### config.mk
export PLATFORM = asap7
export DESIGN_NAME = mips_multicycle_ctrl_flat
export DESIGN_NICKNAME = d
export VERILOG_FILES = /design/src/rtl/mips_ctrl_pkg.sv /design/src/rtl/mips_multicycle_ctrl_if.sv /design/src/rtl/mips_inst_decode.sv /design/src/rtl/mips_multicycle_ctrl.sv /design/src/flat_wrapper.sv
export SDC_FILE = /design/constraint.sdc
export NUM_CORES = 1
export LEC_CHECK = 0
export ABC_CLOCK_PERIOD_IN_PS = 940
export BUFFER_PORTS_ARGS = -buffer_cell BUFx2_ASAP7_75t_R
export CAP_MARGIN = 5
export CORE_MARGIN = 1
export CORE_UTILIZATION = 30
export CORNER = WC
export CTS_BUF_LIST = BUFx16f_ASAP7_75t_R
export DETAILED_ROUTE_END_ITERATION = 10
export SYNTH_ARGS = -nofsm -noshare
export SYNTH_HDL_FRONTEND = slang
export SYNTH_SLANG_ARGS = --single-unit
### constraint.sdc
# times in ps, capacitances in fF
create_clock -name clk -period 940 [get_ports clk]
set_clock_uncertainty 15 [all_clocks]
set_input_delay 47 -clock clk [delete_from_list [all_inputs] [get_ports clk]]
set_output_delay 47 -clock clk [all_outputs]
set_load 0.5 [all_outputs]
### src/rtl/mips_ctrl_pkg.sv
// Shared encodings for the MIPS controllers: opcodes, function codes, FSM states,
// ALU operations, datapath mux selects and the decoded instruction class.
package mips_ctrl_pkg;

  localparam logic [5:0] OP_RTYPE = 6'h00;
  localparam logic [5:0] OP_J     = 6'h02;
  localparam logic [5:0] OP_JAL   = 6'h03;
  localparam logic [5:0] OP_BEQ   = 6'h04;
  localparam logic [5:0] OP_ORI   = 6'h0D;
  localparam logic [5:0] OP_LUI   = 6'h0F;
  localparam logic [5:0] OP_LB    = 6'h20;
  localparam logic [5:0] OP_LH    = 6'h21;
  localparam logic [5:0] OP_LW    = 6'h23;
  localparam logic [5:0] OP_SB    = 6'h28;
  localparam logic [5:0] OP_SH    = 6'h29;
  localparam logic [5:0] OP_SW    = 6'h2B;

  localparam logic [5:0] FN_JR    = 6'h08;
  localparam logic [5:0] FN_ADDU  = 6'h21;
  localparam logic [5:0] FN_SUBU  = 6'h23;

  typedef enum logic [2:0] {
    ST_FETCH  = 3'd0,
    ST_DECODE = 3'd1,
    ST_EXEC   = 3'd2,
    ST_MEM    = 3'd3,
    ST_WB     = 3'd4,
    ST_HALT   = 3'd5
  } state_t;

  typedef enum logic [3:0] {
    ALU_ADDU = 4'd0,
    ALU_SUBU = 4'd1,
    ALU_OR   = 4'd2,
    ALU_LUI  = 4'd3
  } alu_ctr_t;

  localparam logic [1:0] PC_SRC_SEQ    = 2'd0;
  localparam logic [1:0] PC_SRC_BRANCH = 2'd1;
  localparam logic [1:0] PC_SRC_JUMP   = 2'd2;
  localparam logic [1:0] PC_SRC_JR     = 2'd3;

  localparam logic [1:0] REG_DST_RT    = 2'd0;
  localparam logic [1:0] REG_DST_RD    = 2'd1;
  localparam logic [1:0] REG_DST_RA    = 2'd2;

  localparam logic [1:0] WB_SRC_ALU    = 2'd0;
  localparam logic [1:0] WB_SRC_MEM    = 2'd1;
  localparam logic [1:0] WB_SRC_PC4    = 2'd2;

  typedef enum logic [3:0] {
    IC_ADDU, IC_SUBU, IC_JR, IC_ORI, IC_LUI,
    IC_LW, IC_LH, IC_LB, IC_SW, IC_SH, IC_SB,
    IC_BEQ, IC_J, IC_JAL, IC_ILLEGAL
  } inst_class_t;

  function automatic logic is_load(input inst_class_t c);
    return c inside {IC_LW, IC_LH, IC_LB};
  endfunction

  function automatic logic is_store(input inst_class_t c);
    return c inside {IC_SW, IC_SH, IC_SB};
  endfunction

endpackage

### src/rtl/mips_multicycle_ctrl_if.sv
// Shared instruction/data memory port: the controller issues requests, memory answers with ready.
interface mips_multicycle_ctrl_if;
  logic mem_req;
  logic mem_we;
  logic halfword;
  logic byte_access;
  logic mem_ready;

  modport master (output mem_req, mem_we, halfword, byte_access, input mem_ready);
  modport slave  (input mem_req, mem_we, halfword, byte_access, output mem_ready);
endinterface

### src/rtl/mips_inst_decode.sv
// Combinational op/func classifier, shared by the multi-cycle and pipeline controllers.
module mips_inst_decode import mips_ctrl_pkg::*; #(
  parameter int OP_W = 6
) (
  input  logic [OP_W-1:0] op,
  input  logic [OP_W-1:0] func,
  output inst_class_t     inst_class,
  output logic            illegal
);

  always_comb begin
    inst_class = IC_ILLEGAL;
    case (op)
      OP_RTYPE: begin
        case (func)
          FN_ADDU: inst_class = IC_ADDU;
          FN_SUBU: inst_class = IC_SUBU;
          FN_JR:   inst_class = IC_JR;
          default: inst_class = IC_ILLEGAL;
        endcase
      end
      OP_J:    inst_class = IC_J;
      OP_JAL:  inst_class = IC_JAL;
      OP_BEQ:  inst_class = IC_BEQ;
      OP_ORI:  inst_class = IC_ORI;
      OP_LUI:  inst_class = IC_LUI;
      OP_LB:   inst_class = IC_LB;
      OP_LH:   inst_class = IC_LH;
      OP_LW:   inst_class = IC_LW;
      OP_SB:   inst_class = IC_SB;
      OP_SH:   inst_class = IC_SH;
      OP_SW:   inst_class = IC_SW;
      default: inst_class = IC_ILLEGAL;
    endcase
  end

  assign illegal = (inst_class == IC_ILLEGAL);

endmodule

### src/rtl/mips_multicycle_ctrl.sv
// Multi-cycle MIPS control FSM: fetch/decode/exec/mem/wb sequencing with a timed
// memory handshake, illegal-op and bus-error trapping, and a retired counter.
module mips_multicycle_ctrl import mips_ctrl_pkg::*; #(
  parameter int OP_W      = 6,
  parameter int ALU_CTR_W = 4,
  parameter int TIMEOUT   = 16,
  parameter int CNT_W     = 32
) (
  input  logic                 clk,
  input  logic                 reset,
  mips_multicycle_ctrl_if.master mem,
  input  logic [OP_W-1:0]      op,
  input  logic [OP_W-1:0]      func,
  input  logic                 zero,
  output logic                 ir_write,
  output logic                 pc_write,
  output logic [1:0]           pc_src,
  output logic                 reg_write,
  output logic [1:0]           reg_dst,
  output logic [1:0]           wb_src,
  output logic                 alu_src_b,
  output logic                 ext_type,
  output logic                 shift16,
  output logic [ALU_CTR_W-1:0] alu_ctr,
  output logic [2:0]           state_o,
  output logic                 halted,
  output logic                 illegal,
  output logic                 bus_error,
  output logic [CNT_W-1:0]     retired
);

  localparam int WAIT_W = (TIMEOUT < 2) ? 1 : $clog2(TIMEOUT + 1);

  state_t            state, state_next;
  inst_class_t       inst_class;
  alu_ctr_t          alu_op;
  logic              dec_illegal;
  logic              load, store;
  logic              waiting, timeout_hit, retire;
  logic [WAIT_W-1:0] wait_cnt;
  logic              illegal_q, bus_error_q;
  logic [CNT_W-1:0]  retired_q;

  mips_inst_decode #(.OP_W(OP_W)) u_decode (
    .op         (op),
    .func       (func),
    .inst_class (inst_class),
    .illegal    (dec_illegal)
  );

  assign load    = is_load(inst_class);
  assign store   = is_store(inst_class);
  assign waiting = mem.mem_req && !mem.mem_ready;
  // The wait counter only advances while stalled, so the TIMEOUT-th stalled cycle sees TIMEOUT-1.
  assign timeout_hit = (TIMEOUT != 0) && waiting && (wait_cnt == WAIT_W'(TIMEOUT - 1));

  // NOTE: sequential state uses non-blocking assignments so every register samples pre-edge values.
  always_ff @(posedge clk) begin
    if (reset) state <= ST_FETCH;
    else       state <= state_next;
  end

  always_comb begin
    state_next = state;
    case (state)
      ST_FETCH: begin
        if (mem.mem_ready)    state_next = ST_DECODE;
        else if (timeout_hit) state_next = ST_HALT;
      end
      ST_DECODE: begin
        if (dec_illegal)                                state_next = ST_HALT;
        else if (inst_class inside {IC_J, IC_JAL, IC_JR}) state_next = ST_FETCH;
        else                                            state_next = ST_EXEC;
      end
      ST_EXEC: begin
        if (inst_class == IC_BEQ) state_next = ST_FETCH;
        else if (load || store)   state_next = ST_MEM;
        else                      state_next = ST_WB;
      end
      ST_MEM: begin
        if (mem.mem_ready)    state_next = store ? ST_FETCH : ST_WB;
        else if (timeout_hit) state_next = ST_HALT;
      end
      ST_WB:   state_next = ST_FETCH;
      ST_HALT: state_next = ST_HALT;
      default: state_next = ST_FETCH;
    endcase
  end

  // NOTE: every output gets a default before the case so no path can infer a latch.
  always_comb begin
    mem.mem_req     = 1'b0;
    mem.mem_we      = 1'b0;
    mem.halfword    = 1'b0;
    mem.byte_access = 1'b0;
    ir_write        = 1'b0;
    pc_write        = 1'b0;
    pc_src          = PC_SRC_SEQ;
    reg_write       = 1'b0;
    reg_dst         = REG_DST_RT;
    wb_src          = WB_SRC_ALU;
    alu_src_b       = 1'b0;
    ext_type        = 1'b0;
    shift16         = 1'b0;
    alu_op          = ALU_ADDU;
    retire          = 1'b0;
    // Reset masks all enables so a reset landing mid-instruction cannot commit a write.
    if (!reset) begin
      case (state)
        ST_FETCH: begin
          mem.mem_req = 1'b1;
          if (mem.mem_ready) begin
            ir_write = 1'b1;
            pc_write = 1'b1;
          end
        end
        ST_DECODE: begin
          case (inst_class)
            IC_J: begin
              pc_write = 1'b1;
              pc_src   = PC_SRC_JUMP;
              retire   = 1'b1;
            end
            IC_JAL: begin
              pc_write  = 1'b1;
              pc_src    = PC_SRC_JUMP;
              reg_write = 1'b1;
              reg_dst   = REG_DST_RA;
              wb_src    = WB_SRC_PC4;
              retire    = 1'b1;
            end
            IC_JR: begin
              pc_write = 1'b1;
              pc_src   = PC_SRC_JR;
              retire   = 1'b1;
            end
            default: ;
          endcase
        end
        ST_EXEC: begin
          case (inst_class)
            IC_ADDU: alu_op = ALU_ADDU;
            IC_SUBU: alu_op = ALU_SUBU;
            IC_ORI: begin
              alu_op    = ALU_OR;
              alu_src_b = 1'b1;
            end
            IC_LUI: begin
              alu_op    = ALU_LUI;
              alu_src_b = 1'b1;
              shift16   = 1'b1;
            end
            IC_BEQ: begin
              alu_op   = ALU_SUBU;
              ext_type = 1'b1;
              pc_write = zero;
              pc_src   = PC_SRC_BRANCH;
              retire   = 1'b1;
            end
            default: begin
              alu_op    = ALU_ADDU;
              alu_src_b = 1'b1;
              ext_type  = 1'b1;
            end
          endcase
        end
        ST_MEM: begin
          mem.mem_req     = 1'b1;
          mem.mem_we      = store;
          mem.halfword    = inst_class inside {IC_LH, IC_SH};
          mem.byte_access = inst_class inside {IC_LB, IC_SB};
          retire          = store && mem.mem_ready;
        end
        ST_WB: begin
          reg_write = 1'b1;
          reg_dst   = (inst_class inside {IC_ADDU, IC_SUBU}) ? REG_DST_RD : REG_DST_RT;
          wb_src    = load ? WB_SRC_MEM : WB_SRC_ALU;
          retire    = 1'b1;
        end
        default: ;
      endcase
    end
  end

  always_ff @(posedge clk) begin
    if (reset) begin
      wait_cnt    <= '0;
      illegal_q   <= 1'b0;
      bus_error_q <= 1'b0;
      retired_q   <= '0;
    end else begin
      wait_cnt <= waiting ? wait_cnt + WAIT_W'(1) : '0;
      if (state == ST_DECODE && dec_illegal) illegal_q <= 1'b1;
      if (timeout_hit)                       bus_error_q <= 1'b1;
      if (retire)                            retired_q <= retired_q + CNT_W'(1);
    end
  end

  assign alu_ctr   = ALU_CTR_W'(alu_op);
  assign state_o   = state;
  assign halted    = !reset && (state == ST_HALT);
  assign illegal   = !reset && illegal_q;
  assign bus_error = !reset && bus_error_q;
  assign retired   = reset ? '0 : retired_q;

endmodule

### src/flat_wrapper.sv
// flat-port wrapper written by rule: the top's interface ports become plain ports
module mips_multicycle_ctrl_flat import mips_ctrl_pkg::*;
#(
  parameter int OP_W      = 6,
  parameter int ALU_CTR_W = 4,
  parameter int TIMEOUT   = 16,
  parameter int CNT_W     = 32
)
  (clk, reset, op, func, zero, ir_write, pc_write, pc_src, reg_write, reg_dst, wb_src, alu_src_b, ext_type, shift16, alu_ctr, state_o, halted, illegal, bus_error, retired, mem_mem_req, mem_mem_we, mem_halfword, mem_byte_access, mem_mem_ready);
  mips_multicycle_ctrl_if mem_i ();
  input  logic clk;
  input  logic reset;
  input  logic [OP_W-1:0] op;
  input  logic [OP_W-1:0] func;
  input  logic zero;
  output logic ir_write;
  output logic pc_write;
  output logic [1:0] pc_src;
  output logic reg_write;
  output logic [1:0] reg_dst;
  output logic [1:0] wb_src;
  output logic alu_src_b;
  output logic ext_type;
  output logic shift16;
  output logic [ALU_CTR_W-1:0] alu_ctr;
  output logic [2:0] state_o;
  output logic halted;
  output logic illegal;
  output logic bus_error;
  output logic [CNT_W-1:0] retired;
  output wire logic [$bits(mem_i.mem_req)-1:0] mem_mem_req;
  output wire logic [$bits(mem_i.mem_we)-1:0] mem_mem_we;
  output wire logic [$bits(mem_i.halfword)-1:0] mem_halfword;
  output wire logic [$bits(mem_i.byte_access)-1:0] mem_byte_access;
  input wire logic [$bits(mem_i.mem_ready)-1:0] mem_mem_ready;
  assign mem_mem_req = mem_i.mem_req;
  assign mem_mem_we = mem_i.mem_we;
  assign mem_halfword = mem_i.halfword;
  assign mem_byte_access = mem_i.byte_access;
  assign mem_i.mem_ready = mem_mem_ready;
  mips_multicycle_ctrl #(.OP_W(OP_W), .ALU_CTR_W(ALU_CTR_W), .TIMEOUT(TIMEOUT), .CNT_W(CNT_W)) u_core (.clk(clk), .reset(reset), .mem(mem_i), .op(op), .func(func), .zero(zero), .ir_write(ir_write), .pc_write(pc_write), .pc_src(pc_src), .reg_write(reg_write), .reg_dst(reg_dst), .wb_src(wb_src), .alu_src_b(alu_src_b), .ext_type(ext_type), .shift16(shift16), .alu_ctr(alu_ctr), .state_o(state_o), .halted(halted), .illegal(illegal), .bus_error(bus_error), .retired(retired));
endmodule
# After elaboration in Yosys (flattened, before gate mapping)
# Cells that the tools add are included.
# op_classes
n_addsub	2
mul	0
div_mod_pow	0
order_cmp	0
eq_ne	34
n_shift	0
muxes	56
bitwise_logic	1
n_reduce_logical	26
# ops
op	n
== test 6 bit (second input constant)	8
one-hot mux 4 bit (12 select lines)	1
adder 32 x 1 -> 32 bit (second input constant)	1
two-way mux 32 bit	1
two-way mux 1 bit	30
== test 4 bit (second input constant)	7
two-way mux 3 bit	7
== test 6 x 4 -> 1 bit (second input constant)	3
== test 4 x 3 -> 1 bit (second input constant)	4
one-hot mux 2 bit (2 select lines)	4
one-hot mux 3 bit (5 select lines)	1
== test 6 x 2 -> 1 bit (second input constant)	2
one-hot mux 4 bit (3 select lines)	1
two-way mux 2 bit	5
nonzero test 3 bit	3
== test 4 x 2 -> 1 bit (second input constant)	2
two-way mux 4 bit	2
OR reduction 2 bit	4
logical AND 1 bit	7
== test 3 x 2 -> 1 bit (second input constant)	2
== test 3 bit (second input constant)	2
== test 6 x 3 -> 1 bit (second input constant)	1
zero test 6 bit	1
one-hot mux 2 bit (3 select lines)	1
15 further kinds	19
# word_totals
reg_bits	42
latch_bits	0
mem_bits_rw	0
romBits	0
output_inout_bits	58
mem_count	0

# Depth between registers and ports, before layout
# Gate-level depths: netlist (run 1).
# depth
ltp_word	9
mapped_depth	11
depth_no_buf	8

# Modules after synthesis
# From an unflattened synthesis (run 1), not the netlist that was laid out.
# unflattened
hier_cells	407
area_unflattened_um2	45.577
# by_module_without_submodules
module	n_inst	cells_per_inst	area_per_inst_um2
mips_multicycle_ctrl	1	360	41.043
mips_inst_decode	1	47	4.534

# Worst setup path after synthesis (run 1)
# Ideal clock, no wire load.
# synth_timing
kind	register to register
from	register u_core.retired_q[0]
to	register u_core.retired_q[29]
setup_ps	30.0
t_arrival_ps	665.3
t_required_ps	895.0
setup_slack_ps	229.7
stages_incl_launch_ff	9
n_path_buf	0
synth_period_minus_slack_ps	710.3
cell_sequence	DFFHQNx1 > OR5x1 > OR3x1 > OR4x1 > OR4x1 > OR5x1 > OR5x1 > OR4x1 > NAND2x1
# synth_via
elab_chain_cells	1
# synth_lines
element	line	source
start, declared	mips_multicycle_ctrl.sv:42	logic [CNT_W-1:0] retired_q;
start signal, assigned	mips_multicycle_ctrl.sv:195	if (retire) retired_q <= retired_q + CNT_W'(1);
adder 32 x 1 -> 32 bit	mips_multicycle_ctrl.sv:195	
# No other way between the ends.
# A chain may end at the register's enable or synchronous reset.

# Worst setup path after layout (run 1)
# Same ends and word-level chain as after synthesis.

==> impl_metrics.env, run 1 <==
export IMPL_outcome="complete, no violations"
export IMPL_timing_hold_violations_final=0
export IMPL_syn_mean_instance_area_um2=0.1126
export IMPL_ys_ff_latch=42
export IMPL_via_count=3566
export IMPL_unrepaired_setup_endpoints_after_global_routing="no"
export IMPL_syn2layout_area_growth_pct=16.26
export IMPL_fin_crit_sh_pct=83.40
export IMPL_hp_start="reset"
export IMPL_finalWorstSetupSlack_ps=156.0
export IMPL_timing_critical_path_arrival_ps=802
export IMPL_comb_power_share_pct=14.6
export IMPL_r2r_end="u_core.retired_q[29]"
export IMPL_yosys_area_share_simple_pct=42.28
export IMPL_crit_path_end="u_core.retired_q[29]"
export IMPL_grt_pass1_wl_mm=1.585
export IMPL_routedWlPerCell_um=1.867
export IMPL_netlist_cell_types=31
export IMPL_power_clock_fraction_pct=43.6
export IMPL_sequentialPowerShare_pct=41.9
export IMPL_antenna_violating_nets_post_route=0
export IMPL_synthCells=391
export IMPL_synth_yosys_seq_area_share_pct=27.81
export IMPL_routedLengthm2_um=403
export IMPL_m4WireLength_um=84
export IMPL_proportion_of_register_bits_with_asynchronous_set_or_reset_after_synthesis_pct=0
export IMPL_switching_share_pct=25.04
export IMPL_finalWeightedCongestion=0.5520
export IMPL_grt_util_all_layers_pct=5.978
export IMPL_post_synth_xor_area_fraction_pct=1.821
export IMPL_ctsHtreeMaxLevel=2
export IMPL_worst_setup_hold_path_clk_slew_ps=16
export IMPL_synth_compound_gate_area_share_pct=19.11
export IMPL_synthMostInstantiatedCell="NOR2x1_ASAP7_75t_R"
export IMPL_timing_reg2reg_setup_slack_ps=156
export IMPL_drive_above_1_share_pct=30.66
export IMPL_clock_tree_root_cell="BUFx16f_ASAP7_75t_R"
export IMPL_startpoint_class="flip-flop"
export IMPL_yosys_warnings=1
export IMPL_timing_worst_slew_pin_value_ps=252.7
export IMPL_fp_coreArea_um2=143.1
export IMPL_ctsHoldBuffers=0
export IMPL_timing_critical_path_required_ps=958
export IMPL_die_area_um2=199.2
export IMPL_synth_top_area_cell="DFFHQNx1_ASAP7_75t_R"
export IMPL_fin_setup_tns_ps=0
export IMPL_static_leakage_power_nw=671.1
export IMPL_design_final_nets=453
export IMPL_r2r_cells=8
export IMPL_dp_final_hpwl_um=738.6
export IMPL_pwr_density_cell_nw_per_um2=2046
export IMPL_dominant_combinational_cell_family_by_area_after_synthesis="simple AND/OR/NAND/NOR gates"
export IMPL_period_minus_slack_ps=784.0
export IMPL_insertion_delay_ps=56
export IMPL_initial_core_util_pct=30.78
export IMPL_worst_setup_path_end_kind="flip-flop"
export IMPL_globalRouteOverflowTotal=0
export IMPL_cts_resized_gates=0
export IMPL_cts_repair_timing_setup_buffer_count=0
export IMPL_pre_cts_slack_ps=151.7
export IMPL_maxCapViolCount=0
export IMPL_cell_internal_pwr_w=0.00007785
export IMPL_routed_wl_um=980
export IMPL_clockBufferDepth=2
export IMPL_cts_sinks=42
export IMPL_grt_max_degree=44
export IMPL_top_flip_flop_cell_by_instance_count_after_synthesis="DFFHQNx1_ASAP7_75t_R"
export IMPL_routed_wl_m3_um=473
export IMPL_drc_errors=0
export IMPL_std_cell_rows=44
export IMPL_cts_buffers=5
export IMPL_fmax_mhz=1276
export IMPL_yosys_top_cell_area_share_pct=27.81
export IMPL_drtPass1Iterations=2
export IMPL_pin_count=74
export IMPL_final_max_slew_viol_count=0
export IMPL_post_synth_fa_ha_maj_area_fraction_pct=0
export IMPL_r2r_start="u_core.retired_q[0]"
export IMPL_floorplan_die_width_um=14.11
export IMPL_synthTopCellsByArea="DFFHQNx1_ASAP7_75t_R, NOR2x1_ASAP7_75t_R, AND3x1_ASAP7_75t_R"
export IMPL_routed_via_density=6.792
export IMPL_slew_limit_headroom_pct=21.04
export IMPL_ir_worst_vdd_mv=1.218
export IMPL_cts_tree="done"
export IMPL_chipHeight_um=14.11
export IMPL_setup_violations_final=0
export IMPL_power_switching_w=0.00002623
export IMPL_vias_in_the_first_global_route=3353
export IMPL_path_class="flip-flop to flip-flop"
export IMPL_cp_max_fo=11
export IMPL_initialDrtViolationCount=94
export IMPL_fraction_of_the_core_area_covered_by_cells_at_the_end_of_the_flow_pct=35.78
export IMPL_top_routing_layer_used="M5"
export IMPL_synth_cell_area_um2=44.03
export IMPL_placement_io_buffers=71
export IMPL_crit_start="u_core.retired_q[0]"
export IMPL_netlist_top_cells_count="NOR2x1_ASAP7_75t_R, DFFHQNx1_ASAP7_75t_R, BUFx2_ASAP7_75t_R"
export IMPL_holdCritPathClass="input port to flip-flop"
export IMPL_antenna_cells_inserted=0
==> cell type report <==
class	instances	area, um2
clock buffer	5	1.604
clock inverter	2	0.1312
fill	697	91.87
inverter	31	1.371
multi-input combinational	282	27.83
sequential	42	12.25
tap	88	2.566
tie	2	0.08748
timing repair buffer	73	5.351
==> cell usage in the layout, fill, tap and decap left out, types with 3 or more instances in the layout <==
master	count
NOR2x1_ASAP7_75t_R	55
OA211x2_ASAP7_75t_R	5
INVx1_ASAP7_75t_R	30
OR4x1_ASAP7_75t_R	19
AND3x1_ASAP7_75t_R	30
OA21x2_ASAP7_75t_R	10
AND2x2_ASAP7_75t_R	18
AO21x1_ASAP7_75t_R	13
BUFx2_ASAP7_75t_R	71
OR3x1_ASAP7_75t_R	30
OAI21x1_ASAP7_75t_R	22
AOI21x1_ASAP7_75t_R	7
NAND2x1_ASAP7_75t_R	23
XOR2x2_ASAP7_75t_R	3
OR5x1_ASAP7_75t_R	7
DFFHQNx1_ASAP7_75t_R	42
OR2x2_ASAP7_75t_R	11
AND4x1_ASAP7_75t_R	10
BUFx16f_ASAP7_75t_R	5
==> metrics by stage <==
step | cell area (um2) | total power (W) | hold slack [ps] | std cells
finish | 51.19 | 0.0001047 | 34.71 | 525
detailed placement | 49.46 | 0.00006027 | 74.64 | 518
global route | 51.19 | 0.0001078 | 38.61 | 525
floorplan | 44.08 | 0.00005790 | 62.47 | 392
global placement | 49.46 | 0.00006019 | 71.83 | 518
CTS | 51.19 | 0.0001054 | 36.43 | 525
==> flip-flops by register name (all words and copies together), names as in the netlist <==
signal and flops:
u_core.retired_q 32, u_core.state_o 3, u_core.wait_cnt 5, u_core.bus_error_q 1, u_core.illegal_q 1
==> critical path: stages, from the launching register on <==
cell and delay (ps):
DFFHQNx1_ASAP7_75t_R 106, OR5x1_ASAP7_75t_R 94, OR3x1_ASAP7_75t_R 69, OR4x1_ASAP7_75t_R 85
OR4x1_ASAP7_75t_R 105, OR5x1_ASAP7_75t_R 113, OR5x1_ASAP7_75t_R 88, OR4x1_ASAP7_75t_R 65
NAND2x1_ASAP7_75t_R 19
==> routing by layer <==
metal	up-vias	global-route usage, %
M4	36	2.104
M7	-	0
M1	1442	-
M3	188	12.03
M2	1900	13.74
M6	0	0
M5	0	1.077
==> cells by family (layout without fill, tap and decap cells) <==
group | Yosys count | in the layout
other cells | 1 | 2
simple gates | 205 | 205
xor+xnor | 5 | 5
compound gates | 72 | 72
buf+inv | 66 | 111
flops | 42 | 42
==> power groups by stage <==
stage	Clock [W]	Combinational [W]	Sequential, W
after global routing	0.0000478	0.0000161	0.0000439
after global placement	0	0.0000153	0.0000449
after CTS	0.0000462	0.0000154	0.0000439
after detailed placement	0	0.0000153	0.0000449
final	0.0000456	0.0000152	0.0000439
after floorplan	0	0.0000132	0.0000447
==> worst min-delay path by stage <==
| stage | endpoint | slack, ps | cells after the start |
|---|---|---|---|
| 5_1_grt | u_core.state_o[0] | 39 | 2 |
| 2_1_floorplan | u_core.state_o[1] | 62 | 3 |
| 3_5_place_dp | u_core.retired_q[16] | 75 | 1 |
| 3_3_place_gp | u_core.retired_q[16] | 72 | 1 |
| 4_1_cts | u_core.state_o[2] | 36 | 2 |
| 6_report | u_core.state_o[2] | 35 | 2 |
No activity file was read; power rests on OpenSTA's default activity.
==> run 2, diff against run 1 <==
- ABC_CLOCK_PERIOD_IN_PS: 940 -> 810
- clock period: 940 -> 810 ps (I/O delays scaled with it)
==> run 2 against run 1 <==
  * Utilization increased by 0.32 points
  * Setup slack worse by 79 ps
  * Sequential cell count did not move
  * Hold slack improved by 6.9 ps
  * Largest power group unchanged
  * First-iteration DRC count decreased by 2.1%
  * Critical path depth stayed put
  * Sequential power is 15% higher
  * Critical endpoint unchanged
  * Fmax increased by 6.9%
  * Global-route usage down 0.064 points
  * Non-clock buffer count up 2
==> impl_metrics.env, run 2 (synthesis gave the netlist of run 1 again) <==
export IMPL_outcome="complete, no violations"
export IMPL_initialDrtViolationCount=92
export IMPL_holdCritPathClass="input port to flip-flop"
export IMPL_timing_critical_path_required_ps=831
export IMPL_timing_hold_violations_final=0
export IMPL_path_class="flip-flop to flip-flop"
export IMPL_cts_repair_timing_setup_buffer_count=0
export IMPL_syn2layout_area_growth_pct=17.28
export IMPL_std_cell_rows=44
export IMPL_startpoint_class="flip-flop"
export IMPL_m4WireLength_um=100
export IMPL_fmax_mhz=1364
export IMPL_routedWlPerCell_um=1.820
export IMPL_r2r_start="u_core.retired_q[1]"
export IMPL_drtPass1Iterations=3
export IMPL_unrepaired_setup_endpoints_after_global_routing="no"
export IMPL_die_area_um2=199.2
export IMPL_grt_max_degree=44
export IMPL_top_register="u_core.retired_q"
export IMPL_clockBufferDepth=2
export IMPL_floorplan_die_width_um=14.11
export IMPL_cts_tree="done"
export IMPL_clock_tree_root_cell="BUFx16f_ASAP7_75t_R"
export IMPL_fin_crit_sh_pct=90.51
export IMPL_routed_via_density=6.693
export IMPL_placed_cells_incl_taps=520
export IMPL_maxCapViolCount=0
export IMPL_initial_core_util_pct=30.78
export IMPL_crit_start="u_core.retired_q[1]"
export IMPL_top_routing_layer_used="M5"
export IMPL_ctsHtreeMaxLevel=2
export IMPL_flip_flop_count_of_the_largest_register_after_layout=32
export IMPL_setup_violations_final=0
export IMPL_insertion_delay_ps=56
export IMPL_grt_pass1_wl_mm=1.553
export IMPL_dp_final_hpwl_um=736.1
export IMPL_cts_sinks=42
export IMPL_pwr_density_cell_nw_per_um2=2495
export IMPL_cp_max_fo=7
export IMPL_vias_in_the_first_global_route=3357
export IMPL_layout_cells_most_common="BUFx2_ASAP7_75t_R"
export IMPL_worst_setup_hold_path_clk_slew_ps=16
export IMPL_timing_critical_path_arrival_ps=754
export IMPL_antenna_violating_nets_post_route=0
export IMPL_final_cell_mix="BUFx2_ASAP7_75t_R, NOR2x1_ASAP7_75t_R, DFFHQNx1_ASAP7_75t_R"
export IMPL_routed_wl_m3_um=460
export IMPL_fraction_of_the_core_area_covered_by_cells_at_the_end_of_the_flow_pct=36.10
export IMPL_timing_worst_slew_pin_value_ps=245.2
export IMPL_via_count=3534
export IMPL_antenna_cells_inserted=0
export IMPL_final_instance_count_excl_fill=528
export IMPL_ctsHoldBuffers=0
export IMPL_worst_setup_path_end_kind="flip-flop"
export IMPL_globalRouteOverflowTotal=0
export IMPL_period_minus_slack_ps=733.2
export IMPL_routed_wl_um=961
export IMPL_pin_count=74
export IMPL_fp_coreArea_um2=143.1
export IMPL_drc_errors=0
export IMPL_final_max_slew_viol_count=0
export IMPL_hp_start="reset"
export IMPL_ir_worst_vdd_mv=0.9350
export IMPL_drive_above_1_share_pct=31.14
export IMPL_static_leakage_power_nw=680.7
export IMPL_routedLengthm2_um=374
export IMPL_placement_io_buffers=71
export IMPL_design_final_nets=455
export IMPL_hold_ws_ps=41.66
export IMPL_fin_setup_tns_ps=0
export IMPL_slew_limit_headroom_pct=23.38
export IMPL_cts_buffers=5
export IMPL_chipHeight_um=14.11
export IMPL_grt_util_all_layers_pct=5.914
export IMPL_finalWeightedCongestion=0.5391
export IMPL_cts_resized_gates=0
## run 2: cell count changes in the layout (fill, tap and decap cells not counted), sizes merged
cell  previous run  this run
BUF             78        81
## run 2: layer usage
metal / vias up / track usage [%]
M1: 1447 / -
M4: 33 / 2.327
M7: - / 0
M3: 193 / 11.76
M2: 1861 / 13.19
M5: 0 / 1.457
M6: 0 / 0
## run 2: area by class of cell
cell class,instances,area (um2)
clock buffers,6,1.925
repair buffers,75,5.497
fillers,727,91.42
tie cells,2,0.08748
clock inverters,2,0.1166
flip-flops and latches,42,12.25
well taps,88,2.566
inverters,31,1.371
multi-input cells,282,27.83
## run 2: stage by stage
stage	worst slack [ps]	total power, W	cell area, um2
floorplan	99.73	0.00006710	44.08
global placement	81.63	0.00006985	49.60
detailed placement	73.92	0.00006990	49.60
CTS	78.06	0.0001297	51.64
global route	56.87	0.0001321	51.64
finish	76.83	0.0001289	51.64
## run 2: report_power, final
part	total, W	internal (W)	switching (W)
clock network	0.0000603	0.0000403	0.0000200
logic	0.0000178	0.00000668	0.0000106
registers	0.0000507	0.0000498	0.000000765
## run 2: worst paths after layout
kind | endpoint | slack, ps | depth (start not counted)
max | u_core.retired_q[29] | 77 | 8
min | u_core.state_o[2] | 42 | 2
min reg2reg | u_core.retired_q[16] | 74 | 1
max reg2reg | u_core.retired_q[29] | 77 | 8
## run 2: worst max-delay path: stages, from the launching register on
cell	delay [ps]
DFFHQNx1_ASAP7_75t_R	101
OR5x1_ASAP7_75t_R	95
OR3x1_ASAP7_75t_R	70
OR4x1_ASAP7_75t_R	86
OR4x1_ASAP7_75t_R	69
OR5x1_ASAP7_75t_R	102
OR5x1_ASAP7_75t_R	89
OR4x1_ASAP7_75t_R	65
NAND2x1_ASAP7_75t_R	19
==> run 3, diff against run 2 <==
- ABC_AREA: not set -> 1
==> run 3 against run 2 <==
  * Design area up 22%
  * Critical path depth up 2
  * Clock power down 11%
  * Global-route usage down 0.39 points
  * Sequential share of layout area down 4.3 points
  * Sequential cell count unchanged
  * Routed wire length up 13%
  * Utilization down 0.79 points
  * Hold slack worse by 13 ps
  * Highest routed layer unchanged
==> impl_metrics.env, run 3 <==
export IMPL_outcome="complete, no violations"
export IMPL_synth_top_area_cell="DFFHQNx1_ASAP7_75t_R"
export IMPL_fin_crit_sh_pct=72.54
export IMPL_timing_hold_violations_final=0
export IMPL_netlist_top_cells_count="NOR2x1_ASAP7_75t_R, INVx1_ASAP7_75t_R, DFFHQNx1_ASAP7_75t_R"
export IMPL_antenna_cells_inserted=0
export IMPL_die_area_um2=241.2
export IMPL_slew_limit_headroom_pct=27.69
export IMPL_yosys_top_cell_area_share_pct=22.30
export IMPL_setup_violations_final=0
export IMPL_worst_setup_path_end_kind="flip-flop"
export IMPL_fp_coreArea_um2=178.6
export IMPL_cts_buffers=5
export IMPL_synth_compound_gate_area_share_pct=19.19
export IMPL_chipHeight_um=15.53
export IMPL_fin_setup_tns_ps=0
export IMPL_routed_wl_m3_um=517
export IMPL_yosys_warnings=1
export IMPL_finalWorstSetupSlack_ps=222.4
export IMPL_design_final_nets=557
export IMPL_cts_repair_timing_setup_buffer_count=0
export IMPL_maxCapViolCount=0
export IMPL_cell_depth_of_the_worst_min_delay_path=3
export IMPL_syn_mean_instance_area_um2=0.1137
export IMPL_pin_count=74
export IMPL_floorplan_die_width_um=15.53
export IMPL_unrepaired_setup_endpoints_after_global_routing="no"
export IMPL_synthCells=483
export IMPL_std_cell_rows=49
export IMPL_r2r_cells=10
export IMPL_ir_worst_vdd_mv=0.9252
export IMPL_period_minus_slack_ps=587.6
export IMPL_final_max_slew_viol_count=0
export IMPL_fmax_mhz=1702
export IMPL_drtPass1Iterations=2
export IMPL_clock_tree_root_cell="BUFx16f_ASAP7_75t_R"
export IMPL_synth_yosys_seq_area_share_pct=22.30
export IMPL_ctsHoldBuffers=0
export IMPL_yosys_area_share_simple_pct=44.47
export IMPL_timing_worst_slew_pin_value_ps=231.4
export IMPL_ys_ff_latch=42
export IMPL_top_flip_flop_cell_by_instance_count_after_synthesis="DFFHQNx1_ASAP7_75t_R"
export IMPL_cts_resized_gates=0
export IMPL_synthMostInstantiatedCell="NOR2x1_ASAP7_75t_R"
export IMPL_dp_final_hpwl_um=866.3
export IMPL_m4WireLength_um=100
export IMPL_static_leakage_power_nw=794.6
export IMPL_drc_errors=0
export IMPL_flip_flop_count_of_the_largest_register_after_layout=32
export IMPL_netlist_cell_types=28
export IMPL_routedWlPerCell_um=1.706
export IMPL_vias_in_the_first_global_route=3773
export IMPL_final_cell_mix="NOR2x1_ASAP7_75t_R, BUFx2_ASAP7_75t_R, INVx1_ASAP7_75t_R, DFFHQNx1_ASAP7_75t_R, NAND3x1_ASAP7_75t_R"
export IMPL_worst_hold_path_ep="u_core.wait_cnt[0]"
export IMPL_dominant_combinational_cell_family_by_area_after_synthesis="simple AND/OR/NAND/NOR gates"
export IMPL_finalWeightedCongestion=0.5638
export IMPL_grt_util_all_layers_pct=5.527
export IMPL_insertion_delay_ps=56
export IMPL_post_synth_xor_area_fraction_pct=4.380
export IMPL_syn2layout_area_growth_pct=14.81
export IMPL_holdCritPathClass="input port to flip-flop"
export IMPL_synthTopCellsByArea="DFFHQNx1_ASAP7_75t_R, NOR2x1_ASAP7_75t_R, NAND3x1_ASAP7_75t_R"
export IMPL_antenna_violating_nets_post_route=0
export IMPL_r2r_end="u_core.retired_q[16]"
export IMPL_globalRouteOverflowTotal=0
export IMPL_r2r_start="u_core.state_o[0]"
export IMPL_cts_tree="done"
export IMPL_path_class="flip-flop to flip-flop"
export IMPL_pre_cts_slack_ps=178.9
export IMPL_timing_critical_path_required_ps=842
export IMPL_grt_max_degree=37
export IMPL_hp_start="mem_mem_ready"
export IMPL_timing_reg2reg_setup_slack_ps=222
export IMPL_pwr_density_cell_nw_per_um2=2325
export IMPL_synth_cell_area_um2=54.92
export IMPL_ctsHtreeMaxLevel=2
export IMPL_routedLengthm2_um=446
export IMPL_initial_core_util_pct=30.75
export IMPL_routed_via_density=6.308
export IMPL_placement_io_buffers=71
export IMPL_grt_pass1_wl_mm=1.780
export IMPL_startpoint_class="flip-flop"
export IMPL_cp_max_fo=32
export IMPL_timing_critical_path_arrival_ps=620
export IMPL_clockBufferDepth=2
export IMPL_proportion_of_register_bits_with_asynchronous_set_or_reset_after_synthesis_pct=0
export IMPL_drive_above_1_share_pct=25.51
export IMPL_initialDrtViolationCount=85
export IMPL_layout_cells_most_common="NOR2x1_ASAP7_75t_R"
export IMPL_cts_sinks=42
export IMPL_via_count=4031
export IMPL_top_register="u_core.retired_q"
export IMPL_post_synth_fa_ha_maj_area_fraction_pct=0
export IMPL_worst_setup_hold_path_clk_slew_ps=16
export IMPL_routed_wl_mm=1.090
## run 3: worst max-delay path by stage
stage,from,to
6_report,u_core.state_o[0],u_core.retired_q[16]
5_1_grt,op[0],u_core.retired_q[9]
4_1_cts,u_core.state_o[0],u_core.retired_q[16]
3_5_place_dp,op[0],u_core.retired_q[9]
3_3_place_gp,op[1],u_core.retired_q[9]
2_1_floorplan,u_core.retired_q[0],u_core.retired_q[29]
## run 3: cells by family after synthesis
family | after synthesis
xor gates and xnor gates | 15
and+or+nand+nor | 235
buffers and inverters | 96
AOI/OAI and AO/OA | 94
other | 1
DFF | 42
## run 3: worst max-delay path: stages, from the launching register on
cell and delay, ps:
DFFHQNx1_ASAP7_75t_R 108, INVx2_ASAP7_75t_R 32, AND3x1_ASAP7_75t_R 73, AND3x1_ASAP7_75t_R 50, OR3x1_ASAP7_75t_R 33, INVx1_ASAP7_75t_R 20
OAI21x1_ASAP7_75t_R 13, BUFx3_ASAP7_75t_R 99, NAND2x1_ASAP7_75t_R 49, NAND2x1_ASAP7_75t_R 31, NOR2x1_ASAP7_75t_R 27
## run 3: report_power, final
part	total [W]	internal, W	switching, W
registers	0.0000542	0.0000520	0.00000216
logic	0.0000389	0.0000120	0.0000263
clock network	0.0000535	0.0000339	0.0000195
## run 3: final cells by class
cell class / instances / area (um2)
clock buffers: 5 / 1.604
clock inverters: 2 / 0.1312
fillers: 861 / 115.5
inverters: 71 / 3.208
multi-input cells: 344 / 37.37
flip-flops and latches: 42 / 12.25
well taps: 98 / 2.858
tie cells: 2 / 0.08748
repair buffers: 75 / 5.555
## run 3: stage by stage
step | total power, W | cells | area [um2] | hold WS, ps | utilization, %
after CTS | 0.0001475 | 639 | 63.06 | 28.34 | 35.31
after global routing | 0.0001511 | 639 | 63.06 | 33.65 | 35.31
final | 0.0001466 | 639 | 63.06 | 28.65 | 35.31
after global placement | 0.00009419 | 632 | 61.32 | 72.80 | 34.33
after floorplan | 0.00008859 | 484 | 54.97 | 45.53 | -
after detailed placement | 0.00009445 | 632 | 61.32 | 75.90 | 34.33
## run 3: per-layer routing
layer / GRT usage [%] / part of all wire, % / vias to the layer above
M1: - / - / 1662
M4: 1.940 / 9.2 / 34
M7: 0 / 0 / -
M3: 11.01 / 47 / 196
M2: 12.74 / 41 / 2139
M5: 1.142 / 2.2 / 0
M6: 0 / 0 / 0
